**src/rtl/fuel_pkg.sv**
```systemverilog
// Shared constants for the tank-level sensing path: data widths, default sensor
// timing at 50 MHz, and the echo-capture state encoding.
package fuel_pkg;

  localparam int unsigned DIST_W = 21;
  localparam int unsigned HOLD_W = 22;

  localparam int unsigned TRIG_CYCLES_DEF    = 500;
  localparam int unsigned RISE_TIMEOUT_DEF   = 1_000_000;
  localparam int unsigned ECHO_MAX_DEF       = 1_900_000;
  localparam int unsigned HOLDOFF_CYCLES_DEF = 2_500_000;

  localparam logic [2:0] ST_IDLE      = 3'd0;
  localparam logic [2:0] ST_TRIG      = 3'd1;
  localparam logic [2:0] ST_WAIT_RISE = 3'd2;
  localparam logic [2:0] ST_MEASURE   = 3'd3;
  localparam logic [2:0] ST_HOLDOFF   = 3'd4;

  typedef enum logic [2:0] {
    S_IDLE      = ST_IDLE,
    S_TRIG      = ST_TRIG,
    S_WAIT_RISE = ST_WAIT_RISE,
    S_MEASURE   = ST_MEASURE,
    S_HOLDOFF   = ST_HOLDOFF
  } echo_state_t;

endpackage

```
**src/rtl/ultrasonic_echo_capture_echo_sync.sv**
```systemverilog
// Two-flop synchroniser for the asynchronous ECHO pin plus edge pulses.
// Rise and fall see the same delay, so pulse width is preserved exactly.
module echo_sync (
  input  logic clk,
  input  logic rst,
  input  logic echo,
  output logic level,
  output logic rise,
  output logic fall
);

  logic s1, s2, prev;

  always_ff @(posedge clk) begin
    if (rst) begin
      s1   <= 1'b0;
      s2   <= 1'b0;
      prev <= 1'b0;
    end else begin
      s1   <= echo;
      s2   <= s1;
      prev <= s2;
    end
  end

  assign level = s2;
  assign rise  = s2 & ~prev;
  assign fall  = ~s2 & prev;

endmodule

```
**src/rtl/ultrasonic_echo_capture.sv**
```systemverilog
// HC-SR04 driver: fires TRIG, times the ECHO high width in clk cycles and
// publishes it on distance_raw, with rise/width timeouts and a post-shot holdoff.
//
// state     | meaning
// IDLE      | waiting for start or auto_en
// TRIG      | trig high for TRIG_CYCLES
// WAIT_RISE | waiting for echo rise, bounded by RISE_TIMEOUT
// MEASURE   | counting echo high cycles, bounded by ECHO_MAX
// HOLDOFF   | sensor quiet time before the next shot
module ultrasonic_echo_capture
  import fuel_pkg::*;
#(
  parameter int unsigned TRIG_CYCLES    = TRIG_CYCLES_DEF,
  parameter int unsigned RISE_TIMEOUT   = RISE_TIMEOUT_DEF,
  parameter int unsigned ECHO_MAX       = ECHO_MAX_DEF,
  parameter int unsigned HOLDOFF_CYCLES = HOLDOFF_CYCLES_DEF
) (
  input  logic              clk,
  input  logic              rst,
  input  logic              start,
  input  logic              auto_en,
  input  logic              echo,
  output logic              trig,
  output logic [DIST_W-1:0] distance_raw,
  output logic              raw_valid,
  output logic              timeout,
  output logic              busy
);

  localparam logic [DIST_W-1:0] TRIG_LAST = DIST_W'(TRIG_CYCLES - 1);
  localparam logic [DIST_W-1:0] RISE_LAST = DIST_W'(RISE_TIMEOUT - 1);
  localparam logic [DIST_W-1:0] ECHO_LIM  = DIST_W'(ECHO_MAX);
  localparam logic [HOLD_W-1:0] HOLD_LOAD = HOLD_W'(HOLDOFF_CYCLES - 1);

  echo_state_t       state, state_n;
  logic [DIST_W-1:0] cnt, cnt_n;
  logic [HOLD_W-1:0] hold_cnt, hold_n;
  logic [DIST_W-1:0] dist_n;
  logic              valid_n, tmo_n;
  logic              echo_s, echo_rise, echo_fall;

  echo_sync u_sync (
    .clk   (clk),
    .rst   (rst),
    .echo  (echo),
    .level (echo_s),
    .rise  (echo_rise),
    .fall  (echo_fall)
  );

  always_comb begin
    state_n = state;
    cnt_n   = cnt;
    hold_n  = hold_cnt;
    dist_n  = distance_raw;
    valid_n = 1'b0;
    tmo_n   = timeout;
    case (state)
      S_IDLE: begin
        cnt_n = '0;
        if (start || auto_en) state_n = S_TRIG;
      end
      S_TRIG: begin
        if (cnt == TRIG_LAST) begin
          state_n = S_WAIT_RISE;
          cnt_n   = '0;
        end else begin
          cnt_n = cnt + 1'b1;
        end
      end
      S_WAIT_RISE: begin
        // the edge detector ignores a level that was already high on entry
        if (echo_rise) begin
          state_n = S_MEASURE;
          cnt_n   = DIST_W'(1);
        end else if (cnt == RISE_LAST) begin
          state_n = S_HOLDOFF;
          tmo_n   = 1'b1;
          hold_n  = HOLD_LOAD;
        end else begin
          cnt_n = cnt + 1'b1;
        end
      end
      S_MEASURE: begin
        if (echo_fall) begin
          state_n = S_HOLDOFF;
          dist_n  = cnt;
          valid_n = 1'b1;
          tmo_n   = 1'b0;
          hold_n  = HOLD_LOAD;
        end else if (cnt == ECHO_LIM) begin
          state_n = S_HOLDOFF;
          tmo_n   = 1'b1;
          hold_n  = HOLD_LOAD;
        end else if (echo_s) begin
          cnt_n = cnt + 1'b1;
        end
      end
      S_HOLDOFF: begin
        if (hold_cnt == '0) state_n = S_IDLE;
        else hold_n = hold_cnt - 1'b1;
      end
      default: state_n = S_IDLE;
    endcase
  end

  always_ff @(posedge clk) begin
    if (rst) begin
      state        <= S_IDLE;
      cnt          <= '0;
      hold_cnt     <= '0;
      distance_raw <= '0;
      raw_valid    <= 1'b0;
      timeout      <= 1'b0;
      trig         <= 1'b0;
      busy         <= 1'b0;
    end else begin
      state        <= state_n;
      cnt          <= cnt_n;
      hold_cnt     <= hold_n;
      distance_raw <= dist_n;
      raw_valid    <= valid_n;
      timeout      <= tmo_n;
      trig         <= (state_n == S_TRIG);
      busy         <= (state_n != S_IDLE);
    end
  end

endmodule

```
**config.mk**
```make
export PLATFORM = ihp-sg13g2
export DESIGN_NAME = ultrasonic_echo_capture
export DESIGN_NICKNAME = d
export VERILOG_FILES = /design/src/rtl/fuel_pkg.sv /design/src/rtl/ultrasonic_echo_capture_echo_sync.sv /design/src/rtl/ultrasonic_echo_capture.sv
export SDC_FILE = /design/constraint.sdc
export NUM_CORES = 1
export LEC_CHECK = 0
export BUFFER_PORTS_ARGS = -buffer_cell sg13g2_buf_1
export CAP_MARGIN = 10
export CORE_MARGIN = 20
export CORE_UTILIZATION = 48
export CTS_BUF_LIST = sg13g2_buf_16
export CTS_CLUSTER_SIZE = 8
export DETAILED_ROUTE_END_ITERATION = 8
export PLACE_DENSITY = 0.69
export SETUP_SLACK_MARGIN = 0.02
export SLEW_MARGIN = 20
export SYNTH_ARGS = -nofsm -noshare
export SYNTH_HDL_FRONTEND = slang
export SYNTH_SLANG_ARGS = --single-unit
export TNS_END_PERCENT = 100
```
**constraint.sdc**
```tcl
create_clock -name clk -period 2.1 [get_ports clk]
set_input_delay 0.105 -clock clk [delete_from_list [all_inputs] [get_ports clk]]
set_output_delay 0.105 -clock clk [all_outputs]
set_load 0.01 [all_outputs]
```
## After elaboration in Yosys (flattened, before gate mapping)

Index checks and enable logic that the tools add are counted.

| word-level totals | value |
|---|---|
| flip-flop bits (word level) | 74 |
| word-level logic and storage cells | 73 |
| input bits | 5 |

| operators by class | value |
|---|---|
| equality and inequality tests | 16 |
| reductions and logical operators | 12 |
| bitwise gates (word level) | 5 |
| add/subtract/negate cells | 2 |
| multiplexer cells | 27 |

Operator list:

| operator | number |
|---|---|
| 2-to-1 mux 21 bit | 6 |
| 2-to-1 mux 22 bit | 5 |
| case mux 21 bit (4 select lines) | 1 |
| case mux 22 bit (3 select lines) | 1 |
| zero test 22 bit | 1 |
| subtractor 22 x 1 -> 22 bit, second input constant | 1 |
| adder 21 x 1 -> 21 bit, second input constant | 1 |
| equality test 21 x 20 -> 1 bit, second input constant | 1 |
| equality test 21 bit, second input constant | 1 |
| equality test 21 x 9 -> 1 bit, second input constant | 1 |
| 2-to-1 mux 3 bit | 7 |
| case mux 3 bit (5 select lines) | 1 |
| != test 2 bit, second input constant | 5 |
| AND reduction 5 bit | 2 |
| equality test 3 x 1 -> 1 bit, second input constant | 2 |
| equality test 3 x 2 -> 1 bit, second input constant | 2 |
| != test 3 bit, second input constant | 2 |
| nonzero test 3 bit | 2 |
| 2-to-1 mux 1 bit | 5 |
| AND reduction 4 bit | 1 |
| nonzero test 4 bit | 1 |
| equality test 3 bit, second input constant | 1 |
| zero test 3 bit | 1 |
| inverter 1 bit | 3 |
| 7 further kinds | 8 |

## Depth between registers and ports, before layout

Gate-level depths: netlist of run 1.

| depth | value |
|---|---|
| depth in word-level cells | 5 |
| depth in mapped cells | 9 |
| gate-level depth less buffers | 6 |

## By module

A second synthesis of run 1 with hierarchy kept.

| second synthesis, totals | value |
|---|---|
| cells, all modules | 435 |
| area total of the unflattened synthesis | 6,916.4 µm² |

Modules (own cells, without submodules):

| module | area each (µm²) | sequential area each (µm²) | cells an instance | instances |
|---|---|---|---|---|
| ultrasonic_echo_capture | 6,705.9 | 3,478.2 | 426 | 1 |
| echo_sync | 210.5 | 147.0 | 9 | 1 |

## Worst setup path before layout of run 1

No wires, ideal clock.

| path | value |
|---|---|
| path type | reg-to-reg |
| start | register cnt[3] |
| end | register hold_cnt[8] |
| data required time | 1.965 ns |
| period minus slack after synthesis | 1.300 ns |
| arrival time | 1.165 ns |
| setup time | 0.135 ns |
| slack | 0.800 ns |
| stages on the path, launching flop included | 10 |
| buffers on the path | 3 |
| cell sequence | dfrbpq_1 -> buf_8 -> nand4_1 -> nor3_2 -> nand4_1 -> a22oi_1 -> buf_8 -> buf_16 -> nor3_2 -> nor4_2 |

| on the way | value |
|---|---|
| word-level cells in the longest chain between the ends | 3 |
| elaborated cells on any way between the ends | 5 |
| those cells by class | eq/ne (4); reduce/logical (1) |

Ends and longest elaborated chain:

| item | RTL line | source |
|---|---|---|
| start, declared | ultrasonic_echo_capture.sv:36 | `logic [DIST_W-1:0] cnt, cnt_n;` |
| start signal, assigned | ultrasonic_echo_capture.sv:119 | `cnt <= cnt_n;` |
| equality test 21 bit / equality test 21 x 20 -> 1 bit (equally long branches) | ultrasonic_echo_capture.sv:91, ultrasonic_echo_capture.sv:76 |  |
| != test 3 bit (no line) / != test 2 bit (equally long branches) | - |  |
| AND reduction 5 bit (no line) (*) | - |  |
| end signal, assigned | ultrasonic_echo_capture.sv:120 | `hold_cnt <= hold_n;` |
| end, declared | ultrasonic_echo_capture.sv:37 | `logic [HOLD_W-1:0] hold_cnt, hold_n;` |

Mark *: on every way between the ends. The rest lies on a longest branch, timed or not.
A chain may end at the register's enable or synchronous reset.

## Worst setup path in the final report of run 1

| path | value |
|---|---|
| start | register cnt[14] |
| end | register hold_cnt[4] |

The elaborated chain is that of the path after synthesis.

==> results.sh, run 1 <==
export IMPL_die_width_um=167
export IMPL_violations="fanout limit"
export IMPL_slew_violations=0
export IMPL_first_global_vias=3637
export IMPL_detailroute_via_count=3601
export IMPL_pwr_share_comb=0.019
export IMPL_num_fill_cells=849
export IMPL_yosysWarningCount=1
export IMPL_criticalPathCategory="flip-flop to flip-flop"
export IMPL_gp_congestion=0.472
export IMPL_io_buffers=29
export IMPL_fin_skew_ns=0.0107
export IMPL_reg2reg_to="hold_cnt[4]"
export IMPL_die_h_um=167
export IMPL_fmax_mhz=544
export IMPL_p_switching_mw=0.535
export IMPL_wl_per_cell_um=22.8
export IMPL_synth_area_top_cells="dfrbpq_1 (47%), nand2_1 (6.1%), a21oi_1 (5.3%)"
export IMPL_clk_pin_slew_ns=0.02
export IMPL_total_power_mw=3.64
export IMPL_floorplan_initialDensity=0.505
export IMPL_grt_pass1_wl_mm=22.1
export IMPL_r2r_start="cnt[14]"
export IMPL_numCtsBuffers=17
export IMPL_cts_sinks=74
export IMPL_dp_slack_ns=0.312
export IMPL_synth_cell_types=38
export IMPL_hpwl_mm=10.5
export IMPL_irDropWorstVdd_v=0.00582
export IMPL_r2r_slack_ns=0.26
export IMPL_postSynthCellCount=485
export IMPL_grt_max_degree=17
export IMPL_cts_max_level=4
export IMPL_cts_tree="built"
export IMPL_path_max_fanout=8
export IMPL_grt_usage=0.0674
export IMPL_switching_share=0.147
export IMPL_powerDensity_mw_per_mm2=408
export IMPL_slowest_delay_ns=0.38
export IMPL_drv_cap=0
export IMPL_insertedDiodeCount=0
export IMPL_ios=30
export IMPL_tns_ns=0
export IMPL_regArea_mm2=0.00363
export IMPL_cp_cell_sequence="nand4_1, nor2_2, nand4_1, a22oi_1, buf_2, nor3_1, nor4_1"
export IMPL_syn_area_mm2=0.00774
export IMPL_final_layout_size_suffix_gt1_frac=0.0667
export IMPL_postLayoutSetupSlackWorst_ns=0.262
export IMPL_postRouteAntennaNets=0
export IMPL_yosysSeqAreaShare=0.468
export IMPL_setup_viol=0
export IMPL_post_cts_setup_buffers=0
export IMPL_cts_root_buffer="buf_16"
export IMPL_nNetsFinal=601
export IMPL_report_final_hold_viol_count=0
export IMPL_drc_errors=0
export IMPL_num_rows=32
export IMPL_taps=0
export IMPL_crit_top_cell="nand4_1"
export IMPL_ctsHoldBuffers=0
export IMPL_drtIter0Drc=210
export IMPL_cp_data_required_time_ns=2.16
export IMPL_status="finished, violations left"
export IMPL_routed_wl_mm=13.7
export IMPL_rr_worst_depth=7
export IMPL_cts_path_max_buffers=2
export IMPL_pwr_share_seq=0.527
export IMPL_core_area_mm2=0.0153
export IMPL_routed_wl_metal4_um=543
export IMPL_fin_crit_ns=1.84
export IMPL_antenna_found_initial=0
export IMPL_post_route_period_util=0.875
export IMPL_rsz0062_at_grt="false"
export IMPL_vias_per_cell=6.00
export IMPL_p_leak_nw=440
export IMPL_max_slew_margin=0.845
export IMPL_cts_resized=0
export IMPL_cp_data_arrival_time_ns=1.90
export IMPL_crit_slowest_cell="a22oi_1"
export IMPL_drv_fanout=1
export IMPL_routedLengthmetal2_mm=7.15
export IMPL_dr_wl_metal3_mm=5.97
export IMPL_layout_cells_non_filler=600
export IMPL_ys_ff_latch=74
export IMPL_crit_start="cnt[14]"
export IMPL_yosys_most_used_dff="dfrbpq_1"
export IMPL_cp_endpoint="hold_cnt[4]"
export IMPL_clkPwrFrac=0.454
export IMPL_start_kind="flip-flop"
export IMPL_synth_largest_area_cell="dfrbpq_1"
export IMPL_clock_latency_ns=0.21
export IMPL_hold_class="input pin to flip-flop"
export IMPL_crit_path_end_kind="flip-flop"
export IMPL_postSynthAreaPerCell_um2=16.0
export IMPL_tightest_slew_ns=0.388
export IMPL_place_area_mm2=0.00814
export IMPL_dp_cells=577
export IMPL_multi_input_area_mm2=0.00345
export IMPL_dr_pass1_iters=4
export IMPL_design_area_mm2=0.00894
export IMPL_cell_internal_pwr_mw=3.11
export IMPL_grt_overflow=0
export IMPL_synth_top_area_share=0.468
export IMPL_die_area_mm2=0.0279
export IMPL_syn2layout_area_growth_pct=15.5
==> worst max-delay path: cells and delay by family (launching register included) <==
family | cells | cell delay (ns)
flip-flops | 1 | 0.24
buffers and inverters | 1 | 0.23
AND/OR/NAND/NOR | 5 | 0.84
AO/OA/AOI/OAI | 1 | 0.38
==> worst min-delay path by stage <==
stage | cells past startpoint | from | end
floorplan | 1 | echo | u_sync.s1
global placement | 1 | u_sync.s1 | u_sync.level
detailed placement | 1 | u_sync.s1 | u_sync.level
CTS | 2 | echo | u_sync.s1
global route | 2 | echo | u_sync.s1
finish | 2 | echo | u_sync.s1
==> cell usage after synthesis, types with 11 or more instances <==
cell type	number
dfrbpq_1	74
nand4_1	14
nand2_1	65
nor2b_1	11
a21oi_1	45
nand2b_1	11
and2_1	16
o21ai_1	25
nor2_1	31
nand3_1	23
inv_1	14
buf_1	18
nor3_1	23
a22oi_1	12
==> cell usage in the layout, fill, tap and decap left out, types with 10 or more instances in the layout <==
cell type / synthesis / routed
dfrbpq_1: 74 / 74
tiehi: 1 / 74
nand2_1: 65 / 65
buf_1: 18 / 61
a21oi_1: 45 / 45
nor2_1: 31 / 31
o21ai_1: 25 / 25
nand3_1: 23 / 23
nor3_1: 23 / 23
inv_1: 14 / 20
buf_16: 1 / 17
and2_1: 16 / 16
nand4_1: 14 / 14
a22oi_1: 12 / 12
nor2b_1: 11 / 11
nand2b_1: 11 / 11
and3_1: 10 / 10
==> power by group through the flow <==
stage | registers [mW] | logic, mW | clock network (mW)
global route | 1.92 | 0.0786 | 1.73
floorplan | 1.93 | 0.0541 | 0
detailed placement | 1.94 | 0.0667 | 0
CTS | 1.92 | 0.0668 | 1.68
global placement | 1.94 | 0.0656 | 0
finish | 1.92 | 0.0688 | 1.65
==> through the flow <==
stage	utilization	hold slack (ns)
finish	0.583	0.0440
global placement	0.531	0.248
floorplan	-	0.195
detailed placement	0.531	0.250
CTS	0.583	0.0194
global route	0.583	0.0455
==> flip-flops by register name, summed over array words and instances, names as in the netlist, 3 cells and up <==
name and cells:
distance_raw 21, hold_cnt 22, state 3, cnt 21
==> logic make-up after synthesis <==
logic type | Yosys count | synth area share
AND/OR/NAND/NOR | 252 | 0.312
other | 1 | 0.000938
flip-flops | 74 | 0.468
multiplexers | 1 | 0.00234
buffers and inverters | 57 | 0.0851
AO/OA/AOI/OAI | 93 | 0.119
XOR/XNOR | 7 | 0.0131
==> routing by layer <==
layer	track usage	vias up	share of wire
Metal3	0.104	109	0.44
Metal4	0.000481	2	0.040
Metal2	0.174	1592	0.52
Metal1	-	1898	-
Metal5	0	-	0.00015
==> layout make-up <==
class | instances | share of cell area
tie cells | 74 | 0.0601
repair buffers | 62 | 0.0505
clock buffers | 17 | 0.0862
inverters | 14 | 0.00852
clock inverters | 6 | 0.00365
multi-input cells | 353 | 0.386
flip-flops and latches | 74 | 0.405
No activity file was read; power rests on OpenSTA's default activity.
==> run 2: changes to the inputs <==
- clock period: 2.1 -> 1.9 ns (I/O delays scaled with it)
==> run 2 against run 1 <==
The run still ends with fanout limit unresolved; total power increased by 10%; hold slack worse by 0.012 ns; die area did not move; via count up 2.0%; flip-flop and latch count is the same; critical path depth did not move; final cell count increased by 1.0%; combinational power up 11%; clock power is 10% higher; largest power group unchanged.
==> results.sh, run 2 (synthesis results as in run 1) <==
export IMPL_report_final_hold_viol_count=0
export IMPL_hold_class="input pin to flip-flop"
export IMPL_die_width_um=167
export IMPL_cp_cell_sequence="buf_1, and3_1, nand4_1, nor4_2, nand2b_1, or3_1, a21oi_1"
export IMPL_reg_top3="hold_cnt (22), cnt (21), distance_raw (21)"
export IMPL_criticalPathCategory="flip-flop to flip-flop"
export IMPL_ios=30
export IMPL_whs_ns=0.0320
export IMPL_io_buffers=29
export IMPL_wl_per_cell_um=22.6
export IMPL_powerDensity_mw_per_mm2=447
export IMPL_crit_slowest_cell="nor4_2"
export IMPL_clk_pin_slew_ns=0.03
export IMPL_start_kind="flip-flop"
export IMPL_detailroute_via_count=3672
export IMPL_gp_congestion=0.478
export IMPL_core_area_mm2=0.0153
export IMPL_grt_max_degree=17
export IMPL_drv_fanout=1
export IMPL_status="finished, violations left"
export IMPL_clock_latency_ns=0.22
export IMPL_path_max_fanout=8
export IMPL_cts_sinks=74
export IMPL_cts_resized=0
export IMPL_numCtsBuffers=17
export IMPL_max_slew_margin=0.845
export IMPL_cts_tree="built"
export IMPL_nNetsFinal=607
export IMPL_num_rows=32
export IMPL_slowest_delay_ns=0.30
export IMPL_cts_path_max_buffers=2
export IMPL_grt_pass1_wl_mm=22.5
export IMPL_die_h_um=167
export IMPL_rsz0062_at_grt="false"
export IMPL_postRouteAntennaNets=0
export IMPL_syn2layout_area_growth_pct=16.1
export IMPL_drc_errors=0
export IMPL_cp_data_arrival_time_ns=1.73
export IMPL_cts_root_buffer="buf_16"
export IMPL_drv_cap=0
export IMPL_largest_reg_flops=22
export IMPL_fin_crit_ns=1.65
export IMPL_fmax_mhz=605
export IMPL_cts_max_level=4
export IMPL_final_cell_mix="dfrbpq_1 (74), tiehi (74), buf_1 (67), nand2_1 (65), a21oi_1 (45)"
export IMPL_tns_ns=0
export IMPL_antenna_found_initial=0
export IMPL_drtIter0Drc=204
export IMPL_tightest_slew_ns=0.388
export IMPL_irDropWorstVdd_v=0.00836
export IMPL_first_global_vias=3717
export IMPL_floorplan_initialDensity=0.505
export IMPL_multi_input_area_mm2=0.00345
export IMPL_vias_per_cell=6.06
export IMPL_setup_viol=0
export IMPL_grt_usage=0.0684
export IMPL_post_route_period_util=0.870
export IMPL_num_fill_cells=837
export IMPL_p_leak_nw=439
export IMPL_hpwl_mm=10.3
export IMPL_regArea_mm2=0.00363
export IMPL_violations="fanout limit"
export IMPL_cp_data_required_time_ns=1.98
export IMPL_final_layout_size_suffix_gt1_frac=0.0660
export IMPL_slew_violations=0
export IMPL_insertedDiodeCount=0
export IMPL_regMostFlops="hold_cnt"
export IMPL_die_area_mm2=0.0279
export IMPL_dr_pass1_iters=4
export IMPL_fin_skew_ns=0.0102
export IMPL_grt_overflow=0
export IMPL_crit_path_end_kind="flip-flop"
export IMPL_finalCoreUtilization=0.586
export IMPL_routed_wl_mm=13.7
export IMPL_taps=0
[run 2: metrics by stage]
stage / power [mW] / setup WS [ns] / cells / area, µm²
after global placement: 2.21 / 0.211 / 579 / 8150
after global routing: 4.12 / 0.0919 / 606 / 8990
after floorplan: 2.20 / 0.600 / 558 / 8270
final: 4.02 / 0.248 / 606 / 8990
after CTS: 4.04 / 0.113 / 602 / 8960
after detailed placement: 2.21 / 0.150 / 579 / 8150
[run 2: final cells by class]
| class | instances | share of cell area |
|---|---|---|
| Inverter | 14 | 0.00848 |
| Tie cell | 74 | 0.0598 |
| Clock inverter | 6 | 0.00363 |
| Multi-Input combinational cell | 353 | 0.384 |
| Clock buffer | 17 | 0.0858 |
| Timing Repair Buffer | 68 | 0.0551 |
| Sequential cell | 74 | 0.403 |
[run 2: final timing paths]
path | cells after the start | start | slack [ns] | end
min reg2reg | 1 | u_sync.s1 | 0.26 | u_sync.level
min | 2 | echo | 0.03 | u_sync.s1
max reg2reg | 7 | cnt[0] | 0.25 | cnt[18]
max | 7 | cnt[0] | 0.25 | cnt[18]
[run 2: critical path, delay by kind of cell (launching register included)]
| family | cells | cell delay [ns] |
|---|---|---|
| flip-flops | 1 | 0.23 |
| AND/OR/NAND/NOR | 5 | 1.07 |
| AO/OA/AOI/OAI | 1 | 0.07 |
| buffers and inverters | 1 | 0.16 |
[run 2: routing by layer]
layer | track usage | vias up | wire, µm
Metal2 | 0.172 | 1667 | 7250
Metal4 | 0.00192 | 0 | 482
Metal1 | - | 1913 | -
Metal5 | 0 | - | 0
Metal3 | 0.107 | 92 | 5960
[run 2: repair_timing]
action                                  in CTS  in global routing
setup buffers                                0                  4
hold endpoints to repair                     0                  0
hold buffers                                 0                  0
endpoints found under the setup margin       0                 12
[run 2: where the power goes]
part / switching [mW] / internal [mW]
logic: 0.0580 / 0.0183
clock network: 0.521 / 1.30
registers: 0.00480 / 2.12
total: 0.584 / 3.44
==> run 3: changes to the inputs <==
- BUFFER_PORTS_ARGS: -buffer_cell sg13g2_buf_1 -> unset
- DONT_BUFFER_PORTS: unset -> 1
- PLACE_DENSITY: 0.69 -> 0.67
- clock period: 1.9 -> 1.6 ns (I/O delays scaled with it)
==> run 3 against run 2 <==
The run still ends with fanout limit unresolved; die area unchanged; global-route usage up 0.25 points; wire length increased by 7.2%; largest cell class unchanged; via count grew 0.38%; core utilization rose by 0.47 points; setup slack worse by 0.14 ns; sequential power rose by 19%; total power is 19% higher; flip-flop and latch count is the same; non-clock buffer count decreased by 4; clock power up 19%; maximum frequency is 11% higher; critical path type unchanged.
==> results.sh, run 3 (synthesis results as in run 1) <==
export IMPL_p_switching_mw=0.707
export IMPL_core_area_mm2=0.0153
export IMPL_irDropWorstVdd_v=0.00753
export IMPL_nNetsFinal=603
export IMPL_postRouteAntennaNets=0
export IMPL_wl_per_cell_um=24.4
export IMPL_fmax_mhz=669
export IMPL_holdPathEnd="hold_cnt[18]"
export IMPL_path_max_fanout=8
export IMPL_clk_pin_slew_ns=0.02
export IMPL_routed_wl_mm=14.7
export IMPL_drc_errors=0
export IMPL_tightest_slew_ns=0.405
export IMPL_pwr_share_comb=0.019
export IMPL_grt_pass1_wl_mm=23.1
export IMPL_cp_data_arrival_time_ns=1.56
export IMPL_drv_fanout=1
export IMPL_r2r_start="cnt[11]"
export IMPL_start_kind="flip-flop"
export IMPL_crit_path_end_kind="flip-flop"
export IMPL_max_slew_margin=0.839
export IMPL_die_area_mm2=0.0279
export IMPL_floorplan_initialDensity=0.505
export IMPL_r2r_slack_ns=0.11
export IMPL_cts_max_level=4
export IMPL_die_h_um=167
export IMPL_cts_sinks=74
export IMPL_gp_congestion=0.487
export IMPL_num_rows=32
export IMPL_cp_data_required_time_ns=1.67
export IMPL_fin_crit_ns=1.49
export IMPL_clock_latency_ns=0.22
export IMPL_rr_worst_depth=8
export IMPL_dp_slack_ns=0.0941
export IMPL_num_fill_cells=807
export IMPL_grt_max_degree=55
export IMPL_final_cell_mix="dfrbpq_1 (74), tiehi (74), nand2_1 (65), buf_1 (54), a21oi_1 (45)"
export IMPL_hp_start="rst"
export IMPL_slew_violations=0
export IMPL_reg_top3="hold_cnt (22), cnt (21), distance_raw (21)"
export IMPL_largest_reg_flops=22
export IMPL_ios=30
export IMPL_grt_overflow=0
export IMPL_grt_usage=0.0708
export IMPL_reg2reg_to="hold_cnt[2]"
export IMPL_postLayoutSetupSlackWorst_ns=0.106
export IMPL_final_layout_size_suffix_gt1_frac=0.0797
export IMPL_vias_per_cell=6.12
export IMPL_io_buffers=0
export IMPL_die_width_um=167
export IMPL_dr_pass1_iters=4
export IMPL_regMostFlops="hold_cnt"
export IMPL_hold_class="input pin to flip-flop"
export IMPL_numCtsBuffers=17
export IMPL_place_area_mm2=0.00806
export IMPL_drv_cap=0
export IMPL_post_route_period_util=0.934
export IMPL_report_final_hold_viol_count=0
export IMPL_pwr_share_seq=0.527
export IMPL_violations="fanout limit"
export IMPL_cts_tree="built"
export IMPL_syn2layout_area_growth_pct=17.0
export IMPL_detailroute_via_count=3686
export IMPL_drtIter0Drc=184
export IMPL_clkPwrFrac=0.454
export IMPL_p_leak_nw=441
export IMPL_design_area_mm2=0.00906
export IMPL_fin_skew_ns=0.0151
export IMPL_first_global_vias=3624
export IMPL_finalCoreUtilization=0.591
export IMPL_taps=0
export IMPL_rsz0062_at_grt="true"
export IMPL_cts_path_max_buffers=2
export IMPL_whs_ns=0.0190
export IMPL_status="finished, violations left"
export IMPL_switching_share=0.148
export IMPL_cell_internal_pwr_mw=4.08
export IMPL_cts_root_buffer="buf_16"
export IMPL_hold_path_depth=3
export IMPL_antenna_found_initial=0
export IMPL_tns_ns=0
export IMPL_hpwl_mm=10.4
export IMPL_setup_viol=0
export IMPL_criticalPathCategory="flip-flop to flip-flop"
export IMPL_insertedDiodeCount=0
export IMPL_powerDensity_mw_per_mm2=529
[run 3: per-stage QoR]
stage | cells | power, mW
global route | 602 | 4.91
global placement | 563 | 2.61
detailed placement | 563 | 2.61
floorplan | 558 | 2.61
CTS | 588 | 4.80
finish | 602 | 4.79
[run 3: power by group through the flow]
stage / clock (mW) / combinational, mW / sequential, mW
after global routing: 2.29 / 0.104 / 2.52
final: 2.17 / 0.0925 / 2.52
after CTS: 2.20 / 0.0800 / 2.52
after detailed placement: 0 / 0.0636 / 2.54
after global placement: 0 / 0.0638 / 2.54
after floorplan: 0 / 0.0710 / 2.54
[run 3: worst max-delay path, stage by stage, from the launching register on]
cell,delay (ns)
dfrbpq_1,0.23
nand4_1,0.19
nor4_2,0.17
nand4_1,0.17
a22oi_1,0.13
buf_2,0.13
buf_4,0.12
nor2_2,0.06
a221oi_1,0.14
[run 3: worst max-delay path by stage]
| stage | from | depth (start not counted) | endpoint | slack [ns] |
|---|---|---|---|---|
| final | cnt[11] | 8 | hold_cnt[2] | 0.11 |
| after global routing | cnt[11] | 8 | hold_cnt[4] | -0.04 |
| after CTS | cnt[14] | 7 | hold_cnt[2] | 0.04 |
| after detailed placement | cnt[14] | 7 | hold_cnt[2] | 0.09 |
| after global placement | cnt[14] | 7 | hold_cnt[4] | 0.15 |
| after floorplan | cnt[3] | 9 | hold_cnt[8] | 0.30 |
[run 3: timing repair]
| item | 4_1_cts | 5_1_grt |
|---|---|---|
| endpoints found under the hold margin | 54 | 2 |
| hold buffers | 2 | 2 |
| gates resized for setup | 0 | 6 |
| endpoints found under the setup margin | 0 | 20 |
| setup buffers | 0 | 4 |
[run 3: layer usage]
layer / vias to the layer above / wire, µm / GRT usage
Metal5: - / 28 / 0
Metal4: 3 / 381 / 0
Metal3: 73 / 7180 / 0.124
Metal2: 1708 / 7090 / 0.164
Metal1: 1902 / - / -
[run 3: cell type report]
cell class | count | area [µm²] | share of cell area
flip-flops and latches | 74 | 3630 | 0.400
multi-input cells | 353 | 3470 | 0.384
clock buffers | 17 | 771 | 0.0851
repair buffers | 64 | 543 | 0.0599
tie cells | 74 | 537 | 0.0593
inverters | 14 | 76.2 | 0.00841
clock inverters | 6 | 32.7 | 0.00361
